<file path="config.mk">
export PLATFORM = asap7
export DESIGN_NAME = instr_fetch_flat
export DESIGN_NICKNAME = d
export VERILOG_FILES = /design/src/rtl/instr_fetch_if.sv /design/src/rtl/instr_fetch.sv /design/src/flat_wrapper.sv
export SDC_FILE = /design/constraint.sdc
export NUM_CORES = 1
export LEC_CHECK = 0
export BUFFER_PORTS_ARGS = -buffer_cell BUFx4_ASAP7_75t_R
export CORE_MARGIN = 1.5
export CORE_UTILIZATION = 57
export CORNER = TC
export DETAILED_ROUTE_END_ITERATION = 16
export GPL_TIMING_DRIVEN = 1
export HOLD_SLACK_MARGIN = 2.0
export PLACE_DENSITY = 0.95
export SETUP_SLACK_MARGIN = 50.0
export SLEW_MARGIN = 25
export SYNTH_ARGS = -nofsm -noshare
export SYNTH_HDL_FRONTEND = slang
export SYNTH_SLANG_ARGS = --single-unit
</file>
<file path="constraint.sdc">
# times in ps, capacitances in fF
create_clock -name clock -period 560 [get_ports clock]
set_input_delay 28 -clock clock [delete_from_list [all_inputs] [get_ports clock]]
set_output_delay 28 -clock clock [all_outputs]
set_load 10 [all_outputs]
</file>
<file path="src/rtl/instr_fetch_if.sv">
// Fetch-stage bundle: PC/flush from PC control, instruction memory read port,
// and the instruction register handshake toward decode.
interface instr_fetch_if;
  logic [31:0] pc;
  logic        flush;
  logic [31:0] mem_addr;
  logic        mem_req;
  logic [31:0] mem_rdata;
  logic        mem_ready;
  logic [31:0] ir;
  logic [31:0] ir_pc;
  logic        ir_valid;
  logic        ir_ready;
  logic        pc_advance;
  logic        fault;

  modport master (
    input  pc, flush, mem_rdata, mem_ready, ir_ready,
    output mem_addr, mem_req, ir, ir_pc, ir_valid, pc_advance, fault
  );

  modport slave (
    output pc, flush, mem_rdata, mem_ready, ir_ready,
    input  mem_addr, mem_req, ir, ir_pc, ir_valid, pc_advance, fault
  );
endinterface

</file>
<file path="src/rtl/instr_fetch.sv">
// Instruction fetch stage: samples PC, runs one req/ready memory read, holds the
// word for decode and pulses pc_advance once per completed fetch.
module instr_fetch #(
  parameter logic [31:0] NOP_WORD = 32'h0000_0000,
  parameter logic [7:0]  MAX_WAIT = 8'd15
) (
  input logic           clock,
  input logic           reset,
  instr_fetch_if.master fe
);

  typedef enum logic [1:0] {
    S_IDLE  = 2'd0,
    S_FETCH = 2'd1,
    S_HOLD  = 2'd2,
    S_FAULT = 2'd3
  } state_e;

  state_e      state_q, state_d;
  logic [31:0] mem_addr_q, mem_addr_d;
  logic        mem_req_q, mem_req_d;
  logic [31:0] ir_q, ir_d;
  logic [31:0] ir_pc_q, ir_pc_d;
  logic        ir_valid_q, ir_valid_d;
  logic        pc_advance_q, pc_advance_d;
  logic        fault_q, fault_d;
  logic [7:0]  wait_q, wait_d;
  logic [7:0]  wait_inc;
  logic        flush_act;
  logic        mem_done;
  logic        timeout;

  function automatic logic [7:0] sat_inc8(input logic [7:0] v);
    return (v == 8'hFF) ? v : v + 8'd1;
  endfunction

  assign wait_inc  = sat_inc8(wait_q);
  assign flush_act = fe.flush && (state_q != S_FAULT);
  assign mem_done  = mem_req_q && fe.mem_ready;
  assign timeout   = (MAX_WAIT != 8'd0) && (wait_inc == MAX_WAIT);

  // State register
  always_ff @(posedge clock) begin
    if (reset) begin
      state_q <= S_IDLE;
    end else begin
      state_q <= state_d;
    end
  end

  // Next-state logic; flush overrides everything except a latched fault
  always_comb begin
    state_d = state_q;
    if (flush_act) begin
      state_d = S_IDLE;
    end else begin
      case (state_q)
        S_IDLE: begin
          if (fe.pc[1:0] != 2'b00) state_d = S_FAULT;
          else                     state_d = S_FETCH;
        end
        S_FETCH: begin
          if (mem_done)     state_d = S_HOLD;
          else if (timeout) state_d = S_FAULT;
        end
        S_HOLD: begin
          if (ir_valid_q && fe.ir_ready) state_d = S_IDLE;
        end
        default: state_d = S_FAULT;
      endcase
    end
  end

  // Output next-values, derived from the transition being taken
  always_comb begin
    mem_addr_d   = mem_addr_q;
    mem_req_d    = mem_req_q;
    ir_d         = ir_q;
    ir_pc_d      = ir_pc_q;
    ir_valid_d   = ir_valid_q;
    pc_advance_d = 1'b0;
    fault_d      = fault_q;
    wait_d       = wait_q;

    if (flush_act) begin
      mem_req_d  = 1'b0;
      ir_valid_d = 1'b0;
      ir_d       = NOP_WORD;
      wait_d     = 8'd0;
    end else begin
      case (state_q)
        S_IDLE: begin
          if (state_d == S_FETCH) begin
            mem_addr_d = fe.pc;
            mem_req_d  = 1'b1;
            wait_d     = 8'd0;
          end
        end
        S_FETCH: begin
          if (state_d == S_HOLD) begin
            ir_d         = fe.mem_rdata;
            ir_pc_d      = mem_addr_q;
            ir_valid_d   = 1'b1;
            mem_req_d    = 1'b0;
            pc_advance_d = 1'b1;
          end else begin
            wait_d = wait_inc;
          end
        end
        S_HOLD: begin
          if (state_d == S_IDLE) ir_valid_d = 1'b0;
        end
        default: ;
      endcase
    end

    // Fault entry and residence both force the safe output set
    if (state_d == S_FAULT) begin
      fault_d      = 1'b1;
      mem_req_d    = 1'b0;
      ir_valid_d   = 1'b0;
      ir_d         = NOP_WORD;
      pc_advance_d = 1'b0;
    end
  end

  always_ff @(posedge clock) begin
    if (reset) begin
      mem_addr_q   <= 32'd0;
      mem_req_q    <= 1'b0;
      ir_q         <= NOP_WORD;
      ir_pc_q      <= 32'd0;
      ir_valid_q   <= 1'b0;
      pc_advance_q <= 1'b0;
      fault_q      <= 1'b0;
      wait_q       <= 8'd0;
    end else begin
      mem_addr_q   <= mem_addr_d;
      mem_req_q    <= mem_req_d;
      ir_q         <= ir_d;
      ir_pc_q      <= ir_pc_d;
      ir_valid_q   <= ir_valid_d;
      pc_advance_q <= pc_advance_d;
      fault_q      <= fault_d;
      wait_q       <= wait_d;
    end
  end

  assign fe.mem_addr   = mem_addr_q;
  assign fe.mem_req    = mem_req_q;
  assign fe.ir         = ir_q;
  assign fe.ir_pc      = ir_pc_q;
  assign fe.ir_valid   = ir_valid_q;
  assign fe.pc_advance = pc_advance_q;
  assign fe.fault      = fault_q;

endmodule

</file>
<file path="src/flat_wrapper.sv">
// flat-port wrapper written by rule: the top's interface ports become plain ports
module instr_fetch_flat 
#(
  parameter logic [31:0] NOP_WORD = 32'h0000_0000,
  parameter logic [7:0]  MAX_WAIT = 8'd15
)
  (clock, reset, fe_pc, fe_flush, fe_mem_rdata, fe_mem_ready, fe_ir_ready, fe_mem_addr, fe_mem_req, fe_ir, fe_ir_pc, fe_ir_valid, fe_pc_advance, fe_fault);
  instr_fetch_if fe_i ();
  input logic clock;
  input logic reset;
  input wire logic [$bits(fe_i.pc)-1:0] fe_pc;
  input wire logic [$bits(fe_i.flush)-1:0] fe_flush;
  input wire logic [$bits(fe_i.mem_rdata)-1:0] fe_mem_rdata;
  input wire logic [$bits(fe_i.mem_ready)-1:0] fe_mem_ready;
  input wire logic [$bits(fe_i.ir_ready)-1:0] fe_ir_ready;
  output wire logic [$bits(fe_i.mem_addr)-1:0] fe_mem_addr;
  output wire logic [$bits(fe_i.mem_req)-1:0] fe_mem_req;
  output wire logic [$bits(fe_i.ir)-1:0] fe_ir;
  output wire logic [$bits(fe_i.ir_pc)-1:0] fe_ir_pc;
  output wire logic [$bits(fe_i.ir_valid)-1:0] fe_ir_valid;
  output wire logic [$bits(fe_i.pc_advance)-1:0] fe_pc_advance;
  output wire logic [$bits(fe_i.fault)-1:0] fe_fault;
  assign fe_i.pc = fe_pc;
  assign fe_i.flush = fe_flush;
  assign fe_i.mem_rdata = fe_mem_rdata;
  assign fe_i.mem_ready = fe_mem_ready;
  assign fe_i.ir_ready = fe_ir_ready;
  assign fe_mem_addr = fe_i.mem_addr;
  assign fe_mem_req = fe_i.mem_req;
  assign fe_ir = fe_i.ir;
  assign fe_ir_pc = fe_i.ir_pc;
  assign fe_ir_valid = fe_i.ir_valid;
  assign fe_pc_advance = fe_i.pc_advance;
  assign fe_fault = fe_i.fault;
  instr_fetch #(.NOP_WORD(NOP_WORD), .MAX_WAIT(MAX_WAIT)) u_core (.clock(clock), .reset(reset), .fe(fe_i));
endmodule
</file>
==> run summary, run 1 <==
## Status
* completed — status

## STA
* 4.48 ps — setup clock skew after layout
* 452 ps — minimum period implied by the final worst setup slack
* 0 ps — Fin Setup TNS
* no — RSZ-0062 raised after global routing
* 223 ps — transition at the pin with the smallest max-transition slack
* 0 — hold violation total from the final report
* 108 ps — smallest setup slack after layout
* 80.7% — period utilization
* 0 — Final Max Slew Viols
* 30.3% — worst slew slack as a fraction of its limit
* 2210 MHz — achievable clock frequency
* 0 — endpoints failing setup

## Yosys
* 110 — Yosys reg bits
* 624 — nets in the synthesized netlist
* 555 — Syn Inst Count
* 0.126 um^2 — Post-Synthesis Mean Instance Area
* 27 — count of different cell masters after synthesis
* 70.0 um^2 — post-synth design cell area
* 45.8% — proportion of synthesized chip area in sequential cells
* 1 — yosys synthesis warning count

## Routing
* 6.93 — Avg Vias per Cell
* 1.60 mm — total wire length
* 0 — number of antenna-violating nets in the routed design
* 5,464 — number of vias in the routed layout
* 146 — violation count after the first detailed-route iteration
* 4 — number of iterations in the first detailed-routing pass
* 0 — total DRC errors in the routed layout
* 2.03 um — average wire per cell in the routed design

## Die
* 40 — number of rows in the core area
* 58.8% — starting density of the core
* 119 um^2 — area of the core region
* 169 — I/O pin count
* 14.1 um — die boundary height
* 14.1 um — Die W
* 198 um^2 — total die area

## Final layout
* 32.1 um^2 — combined flip-flop and latch cell area
* 29.3 um^2 — area of the multi-input gates
* 773 — Final #Nets
* 548 — layout filler cell count
* 0 — antenna fix cells
* 75.2% — Finished Core Util
* 89.4 um^2 — Finished Cell Area
* 47.8% — proportion of layout cells with a drive suffix above 1
* 27.8% — area added between synthesis and finish
* 789 — number of standard cells in the final layout excluding fillers

## Critical path
* u_core.fe.mem_addr[16]$_SDFFE_PP0P_ — Worst R2R End
* 1 — critical path buffer and inverter count
* INVx4 -> AND2x2 -> AND5x2 -> NOR3x1 -> OA211x2 — critical path cell sequence
* u_core.state_q[0]$_SDFF_PP0_ — Setup crit start
* simple AND/OR/NAND/NOR gates — CP top delay family
* register — Setup crit start kind
* 514 ps — critical path arrival
* 125 ps — largest incremental delay on the critical path
* register to register — kind of critical path
* u_core.fe.mem_addr[16]$_SDFFE_PP0P_ — worst setup path endpoint
* u_core.state_q[0]$_SDFF_PP0_ — startpoint of the worst-slack reg-to-reg timing path
* 5 — R2R cell count
* register — Setup crit end kind
* 35 — maximum fanout count along the critical path
* 5 — stages on the worst setup path
* 108 ps — Register-to-Register Setup Slack
* NOR3x1_ASAP7_75t_R — CP max stage cell
* 622 ps — data required time of the critical path

## Clock tree
* built — clock tree from TritonCTS
* 9 — TritonCTS Buffers
* 29 ps — clock transition at the registers of the reported paths
* BUFx4_ASAP7_75t_R — clock root cell
* 0 — post-CTS setup-driven buffer insertion count
* 2 — Max Buffers Root-to-Sink
* 3 — level count of the clock H-tree
* 66 ps — insertion delay of the later-clocked pin in the worst-skew pair
* 110 — count of clock tree sinks

## Hold path
* reset — worst hold start
* input pin to register — worst min-delay path class

## Placement
* 168 — quantity of I/O buffers inserted on ports
* 86.5 um^2 — standard cell area after detailed placement
* 141 ps — post-placement worst setup slack
* 1.20 mm — Final HPWL DP
* 769 — Inst Count DP
* 0.599 — Final GP Congestion

## Global routing
* 3.97% — grt M4 use
* 2.49 mm — global-route wire length before repair
* 0 — sum of overflow across all layers after global routing
* 19.7% — global routing usage on M2
* 19.8% — routing usage on M3
* 9.60% — Overall Global Routing Usage
* M3 — grt peak-use layer
* 69 — maximum number of pins on one net before global-route repair
* 5,094 — vias in the first global route

## Job
* 0 — Max Cap Viol

## Pwr
* 2.71 mV — peak supply drop
* 5440 mW/mm^2 — power per unit of standard cell area
* 99.4 nW — leakage power

how the worst min path moves through the flow:
stage,to,slack (ps),depth (start not counted)
floorplan,u_core.fe.fault$_SDFFE_PP0P_,23,1
global placement,u_core.fe.fault$_SDFFE_PP0P_,51,2
detailed placement,u_core.fe.fault$_SDFFE_PP0P_,51,2
CTS,u_core.state_q[0]$_SDFF_PP0_,7,4
global route,u_core.state_q[0]$_SDFF_PP0_,7,4
finish,u_core.state_q[0]$_SDFF_PP0_,9,4
state kept, by name (all words and copies together) (netlist names):
register	count
u_core.state_q	2
u_core.fe.ir_pc	32
u_core.fe.pc_advance	1
u_core.fe.ir_valid	1
u_core.fe.ir	32
u_core.wait_q	8
u_core.fe.mem_addr	32
u_core.fe.mem_req	1
u_core.fe.fault	1
area by class of cell:
| class | instances | share of cell area [%] |
|---|---|---|
| Timing Repair Buffer | 178 | 20.3 |
| Clock buffer | 14 | 2.59 |
| Inverter | 115 | 5.69 |
| Sequential cell | 110 | 35.9 |
| Tap cell | 80 | 2.61 |
| Multi-Input combinational cell | 290 | 32.8 |
| Clock inverter | 2 | 0.163 |
cells in the final DEF (no fill, tap or decap), drive strengths merged:
| cell type | netlist | layout |
|---|---|---|
| OAI21 | 3 | 3 |
| INV | 115 | 117 |
| NOR3 | 1 | 1 |
| OA21 | 6 | 6 |
| NOR2 | 6 | 6 |
| AND2 | 38 | 38 |
| AND3 | 39 | 39 |
| OR5 | 4 | 4 |
| AOI21 | 2 | 2 |
| OR4 | 33 | 33 |
| AO221 | 1 | 1 |
| BUF | 40 | 192 |
| AND5 | 2 | 2 |
| AO32 | 2 | 2 |
| OR2 | 1 | 1 |
| AOI211 | 1 | 1 |
| OR3 | 8 | 8 |
| NAND2 | 37 | 37 |
| OA211 | 67 | 67 |
| AND4 | 4 | 4 |
| AO21 | 35 | 35 |
| DFFHQN | 110 | 110 |
synth_stat cells:
cell	n	share of area [%]
AND2x2_ASAP7_75t_R	38	4.8
AND3x2_ASAP7_75t_R	29	4.2
AOI21x1_ASAP7_75t_R	2	0.33
AO32x1_ASAP7_75t_R	2	0.33
AOI211x1_ASAP7_75t_R	1	0.25
OR5x1_ASAP7_75t_R	4	0.67
OR4x1_ASAP7_75t_R	33	4.8
NAND2x1_ASAP7_75t_R	37	4.6
OA211x2_ASAP7_75t_R	67	11
AO21x1_ASAP7_75t_R	35	4.4
INVx2_ASAP7_75t_R	1	0.083
OR3x1_ASAP7_75t_R	8	1.0
INVx4_ASAP7_75t_R	1	0.13
OA21x2_ASAP7_75t_R	6	0.88
AND4x1_ASAP7_75t_R	4	0.58
AND5x2_ASAP7_75t_R	2	0.83
NOR3x1_ASAP7_75t_R	1	0.23
AND3x1_ASAP7_75t_R	10	1.3
INVx1_ASAP7_75t_R	113	7.1
BUFx2_ASAP7_75t_R	28	2.9
DFFHQNx1_ASAP7_75t_R	110	46
NOR2x1_ASAP7_75t_R	6	0.75
OR2x2_ASAP7_75t_R	1	0.13
BUFx3_ASAP7_75t_R	5	0.63
AO221x1_ASAP7_75t_R	1	0.21
BUFx6f_ASAP7_75t_R	7	1.5
OAI21x1_ASAP7_75t_R	3	0.50
repair_timing:
item                                   CTS  global route
hold buffers                             2             0
endpoints found under the hold margin    2             0
setup endpoints to repair                0             0
resized for setup                        0             0
where the power goes:
group          internal [mW]  leakage (nW)  switching, mW
sequential             0.240          24.2        0.00471
clock                 0.0842          3.41         0.0752
combinational         0.0336          71.8         0.0484
routing by layer:
metal  wire, um  part of all wire, %  vias to the layer above
M1            -                    -                     2142
M2          542                   34                     2774
M3          772                   48                      430
M4          192                   12                      118
M5           91                  5.7                        0
M6            0                    0                        0
M7            0                    0                        -
cells by family (layout without fill, tap and decap cells):
kind of cell	count (synthesis)	in the layout	share of synthesized area, %
AO/OA/AOI/OAI	117	117	18.0
AND/OR/NAND/NOR	173	173	23.9
flip-flops	110	110	45.8
buffers and inverters	155	309	12.3
stage by stage:
| stage | hold WS, ps | power (mW) |
|---|---|---|
| CTS | 6.55 | 0.486 |
| floorplan | 22.7 | 0.313 |
| global route | 7.22 | 0.497 |
| detailed placement | 50.9 | 0.336 |
| global placement | 50.9 | 0.335 |
| finish | 8.83 | 0.487 |
worst min-delay path: cells and delay by family:
kind / cells / cell delay (ps)
buffers and inverters: 3 / 47
AND/OR/NAND/NOR: 1 / 16
(Power assumes the default switching activity.)
==> inputs of run 2 (changes only) <==
--- a/config.mk
+++ b/config.mk
@@ -7,12 +7,12 @@
 export LEC_CHECK = 0
 export BUFFER_PORTS_ARGS = -buffer_cell BUFx4_ASAP7_75t_R
 export CORE_MARGIN = 1.5
-export CORE_UTILIZATION = 57
+export CORE_UTILIZATION = 52
 export CORNER = TC
 export DETAILED_ROUTE_END_ITERATION = 16
 export GPL_TIMING_DRIVEN = 1
 export HOLD_SLACK_MARGIN = 2.0
-export PLACE_DENSITY = 0.95
+export PLACE_DENSITY = 0.88
 export SETUP_SLACK_MARGIN = 50.0
 export SLEW_MARGIN = 25
 export SYNTH_ARGS = -nofsm -noshare
==> constraint.sdc (replaced) <==
# times in ps, capacitances in fF
create_clock -name clock -period 475 [get_ports clock]
set_input_delay 23.75 -clock clock [delete_from_list [all_inputs] [get_ports clock]]
set_output_delay 23.75 -clock clock [all_outputs]
set_load 10 [all_outputs]
==> run summary, run 2 (synthesis results as in run 1) <==
## Status
* completed — status

## Critical path
* 417 ps — critical path arrival
* register — Setup crit start kind
* 34 — maximum fanout count along the critical path
* register to register — kind of critical path
* register — Setup crit end kind
* 529 ps — data required time of the critical path

## Clock tree
* 110 — count of clock tree sinks
* built — clock tree from TritonCTS
* 32 ps — clock transition at the registers of the reported paths
* 68 ps — insertion delay of the later-clocked pin in the worst-skew pair
* 9 — TritonCTS Buffers
* 2 — Max Buffers Root-to-Sink
* 3 — level count of the clock H-tree
* BUFx4_ASAP7_75t_R — clock root cell

## STA
* 0 — hold violation total from the final report
* 112 ps — smallest setup slack after layout
* 5.55 ps — setup clock skew after layout
* no — RSZ-0062 raised after global routing
* 0 ps — Fin Setup TNS
* 76.4% — period utilization
* 45.0% — worst slew slack as a fraction of its limit
* 363 ps — minimum period implied by the final worst setup slack
* 2760 MHz — achievable clock frequency
* 176 ps — transition at the pin with the smallest max-transition slack
* 0 — endpoints failing setup
* 0 — Final Max Slew Viols

## Placement
* 0.557 — Final GP Congestion
* 119 ps — post-placement worst setup slack
* 168 — quantity of I/O buffers inserted on ports
* 1.19 mm — Final HPWL DP
* 777 — Inst Count DP

## Global routing
* 0 — sum of overflow across all layers after global routing
* 9.13% — Overall Global Routing Usage
* 66 — maximum number of pins on one net before global-route repair
* 2.51 mm — global-route wire length before repair
* 5,077 — vias in the first global route

## Final layout
* 177 x BUFx4_ASAP7_75t_R, 113 x INVx1_ASAP7_75t_R, 110 x DFFHQNx1_ASAP7_75t_R — commonest non-fill, non-tap cells in the layout
* 0 — antenna fix cells
* 776 — Final #Nets
* 27.3% — area added between synthesis and finish
* 68.0% — Finished Core Util
* 48.0% — proportion of layout cells with a drive suffix above 1
* 796 — number of standard cells in the final layout excluding fillers
* BUFx4_ASAP7_75t_R — most common library cell in the layout ignoring fill and taps

## Pwr
* 98.7 nW — leakage power
* 2.41 mV — peak supply drop
* 6020 mW/mm^2 — power per unit of standard cell area
* 0.536 mW — total power

## Routing
* 0 — total DRC errors in the routed layout
* 5,402 — number of vias in the routed layout
* 1.60 mm — total wire length
* 6.79 — Avg Vias per Cell
* 2.02 um — average wire per cell in the routed design
* 4 — number of iterations in the first detailed-routing pass
* 120 — violation count after the first detailed-route iteration
* 0 — number of antenna-violating nets in the routed design

## Job
* 0 — Max Cap Viol

## Die
* 14.6 um — die boundary height
* 14.6 um — Die W
* 213 um^2 — total die area
* 53.4% — starting density of the core
* 131 um^2 — area of the core region
* 42 — number of rows in the core area
* 169 — I/O pin count

## Hold path
* input pin to register — worst min-delay path class

-- run 2: worst max-delay path, stage by stage, from the launching register on --
cell and delay [ps]:
DFFHQNx1_ASAP7_75t_R 83, INVx4_ASAP7_75t_R 19, OR3x1_ASAP7_75t_R 31, AO221x1_ASAP7_75t_R 36, BUFx3_ASAP7_75t_R 45, OAI21x1_ASAP7_75t_R 30, BUFx3_ASAP7_75t_R 47, AND3x2_ASAP7_75t_R 42
-- run 2: path summary, 6_finish.rpt --
kind                                              startpoint                            end  slack (ps)  depth (start not counted)
worst max-delay path            u_core.state_q[0]$_SDFF_PP0_  u_core.fe.ir[29]$_SDFFE_PP0P_         112                          7
worst min-delay path                                   reset   u_core.fe.fault$_SDFFE_PP0P_           9                          4
worst max register to register  u_core.state_q[0]$_SDFF_PP0_  u_core.fe.ir[29]$_SDFFE_PP0P_         112                          7
worst min register to register  u_core.fe.fault$_SDFFE_PP0P_   u_core.fe.fault$_SDFFE_PP0P_          54                          1
-- run 2: area by class of cell --
cell class	count	area, um^2
timing repair buffer	181	18.4
tap	84	2.45
clock buffer	13	1.52
sequential	110	32.1
fill	650	41.9
multi-input combinational	290	29.3
inverter	115	5.09
clock inverter	3	0.292
-- run 2: layer usage --
| metal | vias to the layer above | routed length, um | GRT usage, % |
|---|---|---|---|
| M1 | 2148 | - | - |
| M2 | 2765 | 564 | 18.8 |
| M3 | 375 | 762 | 17.6 |
| M4 | 114 | 165 | 3.95 |
| M5 | 0 | 113 | 4.42 |
| M6 | 0 | 0 | 0 |
| M7 | - | 0 | 0 |
-- run 2: through the flow --
stage | hold WS, ps | instance area, um^2
3_5_place_dp | 46.8 | 87.1
3_3_place_gp | 46.4 | 87.1
4_1_cts | 5.98 | 89.1
6_report | 8.54 | 89.1
2_1_floorplan | 18.5 | 70.0
5_1_grt | 4.59 | 89.1
-- run 2: where the power goes --
part	leakage [nW]	total [mW]	switching (mW)	internal (mW)
Combinational	72.2	0.0954	0.0564	0.0389
Sequential	24.2	0.289	0.00556	0.284
Clock	2.25	0.152	0.0903	0.0616
-- run 2: what timing repair did --
action | 4_1_cts | 5_1_grt
hold endpoints to repair | 3 | 0
resized for setup | 0 | 0
hold buffers | 3 | 0
setup buffers | 0 | 0
==> inputs of run 3 (changes only) <==
--- a/config.mk
+++ b/config.mk
@@ -7,12 +7,12 @@
 export LEC_CHECK = 0
 export BUFFER_PORTS_ARGS = -buffer_cell BUFx4_ASAP7_75t_R
 export CORE_MARGIN = 1.5
-export CORE_UTILIZATION = 52
+export CORE_UTILIZATION = 47
 export CORNER = TC
 export DETAILED_ROUTE_END_ITERATION = 16
 export GPL_TIMING_DRIVEN = 1
 export HOLD_SLACK_MARGIN = 2.0
-export PLACE_DENSITY = 0.88
+export PLACE_DENSITY = 0.84
 export SETUP_SLACK_MARGIN = 50.0
 export SLEW_MARGIN = 25
 export SYNTH_ARGS = -nofsm -noshare
==> constraint.sdc (replaced) <==
# times in ps, capacitances in fF
create_clock -name clock -period 302 [get_ports clock]
set_input_delay 15.1 -clock clock [delete_from_list [all_inputs] [get_ports clock]]
set_output_delay 15.1 -clock clock [all_outputs]
set_load 10 [all_outputs]
==> run summary, run 3 (synthesis results as in run 1) <==
## Placement
* 16.6 ps — post-placement worst setup slack
* 168 — quantity of I/O buffers inserted on ports
* 88.2 um^2 — standard cell area after detailed placement
* 1.25 mm — Final HPWL DP
* 790 — Inst Count DP
* 0.567 — Final GP Congestion

## Hold path
* u_core.fe.ir[16]$_SDFFE_PP0P_ — end of the worst hold path
* 4 — hold path cells
* fe_mem_rdata[16] — worst hold start
* input pin to register — worst min-delay path class

## Global routing
* 2.70 mm — global-route wire length before repair
* 65 — maximum number of pins on one net before global-route repair
* 9.08% — Overall Global Routing Usage
* 5,598 — vias in the first global route
* 0 — sum of overflow across all layers after global routing

## Critical path
* u_core.fe.ir[30]$_SDFFE_PP0P_ — Worst R2R End
* 335 ps — critical path arrival
* register — Setup crit start kind
* 2 — critical path buffer and inverter count
* register to register — kind of critical path
* 6 — R2R cell count
* 6 — stages on the worst setup path
* 75 ps — largest incremental delay on the critical path
* 35 — maximum fanout count along the critical path
* flip-flops — CP top delay family
* 22 ps — Register-to-Register Setup Slack
* register — Setup crit end kind
* u_core.state_q[0]$_SDFF_PP0_ — startpoint of the worst-slack reg-to-reg timing path
* 356 ps — data required time of the critical path
* DFFHQNx2_ASAP7_75t_R — CP max stage cell
* INVx4 -> OR3x1 -> AO221x2 -> OAI21x1 -> BUFx10 -> AND3x2 — critical path cell sequence

## Pwr
* 28.4% — switching power share of the total
* 0.251 mW — switching power
* 9050 mW/mm^2 — power per unit of standard cell area
* 3.32 mV — peak supply drop
* 51.4% — share of power burned in registers
* 0.884 mW — total power
* 19.6% — Combinational Power Share
* 113 nW — leakage power
* 0.633 mW — Power Internal
* 28.9% — clock power share

## STA
* 0 — endpoints failing setup
* 0 — Final Max Slew Viols
* 141 ps — transition at the pin with the smallest max-transition slack
* 5.68 ps — setup clock skew after layout
* 3570 MHz — achievable clock frequency
* 0 ps — Fin Setup TNS
* yes — RSZ-0062 raised after global routing
* 5.55 ps — Min Hold Slack
* 280 ps — minimum period implied by the final worst setup slack
* 0 — hold violation total from the final report
* 21.6 ps — smallest setup slack after layout
* 92.8% — period utilization
* 55.9% — worst slew slack as a fraction of its limit

## Clock tree
* 2 — Max Buffers Root-to-Sink
* 31 ps — clock transition at the registers of the reported paths
* 68 ps — insertion delay of the later-clocked pin in the worst-skew pair
* 110 — count of clock tree sinks
* 3 — level count of the clock H-tree
* BUFx4_ASAP7_75t_R — clock root cell
* built — clock tree from TritonCTS
* 9 — TritonCTS Buffers

## Routing
* 594 um — M2 routed wirelength after detailed routing
* 6.79 — Avg Vias per Cell
* M5 — Top Metal Used
* 4 — number of iterations in the first detailed-routing pass
* 188 um — M4 layer wire length in the routed design
* 0 — total DRC errors in the routed layout
* 5,970 — number of vias in the routed layout
* 1.84 mm — total wire length
* 207 — violation count after the first detailed-route iteration
* 909 um — M3 wire len
* 0 — number of antenna-violating nets in the routed design
* 2.09 um — average wire per cell in the routed design

## Final layout
* 97.7 um^2 — Finished Cell Area
* 855 — Final #Nets
* 177 x BUFx4_ASAP7_75t_R, 112 x INVx1_ASAP7_75t_R, 108 x DFFHQNx1_ASAP7_75t_R — commonest non-fill, non-tap cells in the layout
* 0 — antenna fix cells
* 879 — number of standard cells in the final layout excluding fillers
* 39.5% — area added between synthesis and finish
* BUFx4_ASAP7_75t_R — most common library cell in the layout ignoring fill and taps
* 67.7% — Finished Core Util
* 54.4% — proportion of layout cells with a drive suffix above 1

## Die
* 231 um^2 — total die area
* 15.2 um — die boundary height
* 15.2 um — Die W
* 169 — I/O pin count
* 48.5% — starting density of the core
* 144 um^2 — area of the core region
* 44 — number of rows in the core area

## Job
* 0 — Max Cap Viol

## Status
* completed — status

run 3: timing repair:
item	in CTS	in global routing
hold buffers	42	13
setup buffers	6	6
gates resized for setup	24	19
setup endpoints to repair	105	91
endpoints found under the hold margin	41	13
pin swaps	3	5
gates cloned	3	3
run 3: layout make-up:
type / instances / area, um^2
multi-input combinational: 290 / 29.6
clock buffer: 13 / 1.65
fill: 619 / 46.7
clock inverter: 3 / 0.365
inverter: 115 / 5.12
sequential: 110 / 32.1
timing repair buffer: 260 / 26.2
tap: 88 / 2.57
run 3: how the worst max path moves through the flow:
stage,start,slack (ps),to
after floorplan,u_core.state_q[0]$_SDFF_PP0_,26,u_core.fe.ir[16]$_SDFFE_PP0P_
after global placement,u_core.state_q[0]$_SDFF_PP0_,20,u_core.wait_q[0]$_SDFFE_PP0P_
after detailed placement,u_core.state_q[0]$_SDFF_PP0_,17,u_core.wait_q[7]$_SDFFE_PP0P_
after CTS,u_core.state_q[0]$_SDFF_PP0_,28,u_core.fe.mem_addr[8]$_SDFFE_PP0P_
after global routing,u_core.state_q[0]$_SDFF_PP0_,16,u_core.fe.mem_addr[9]$_SDFFE_PP0P_
final,u_core.state_q[0]$_SDFF_PP0_,22,u_core.fe.ir[30]$_SDFFE_PP0P_
run 3: worst reg2reg max path: cells and delay by family (launching register included):
kind	cells	stage delay (ps)
buffers and inverters	2	46
DFF	1	75
AOI/OAI and AO/OA	2	67
and+or+nand+nor	2	79
run 3: metal layers:
layer / up-vias / track usage, %
M6: 0 / 0
M3: 435 / 18.7
M1: 2305 / -
M7: - / 0
M2: 3100 / 17.4
M4: 130 / 3.28
M5: 0 / 5.00
run 3: power groups by stage:
stage / combinational, mW / sequential, mW / clock [mW]
2_1_floorplan: 0.107 / 0.473 / 0
4_1_cts: 0.168 / 0.455 / 0.258
5_1_grt: 0.178 / 0.455 / 0.269
3_3_place_gp: 0.151 / 0.474 / 0
6_report: 0.174 / 0.455 / 0.256
3_5_place_dp: 0.152 / 0.474 / 0
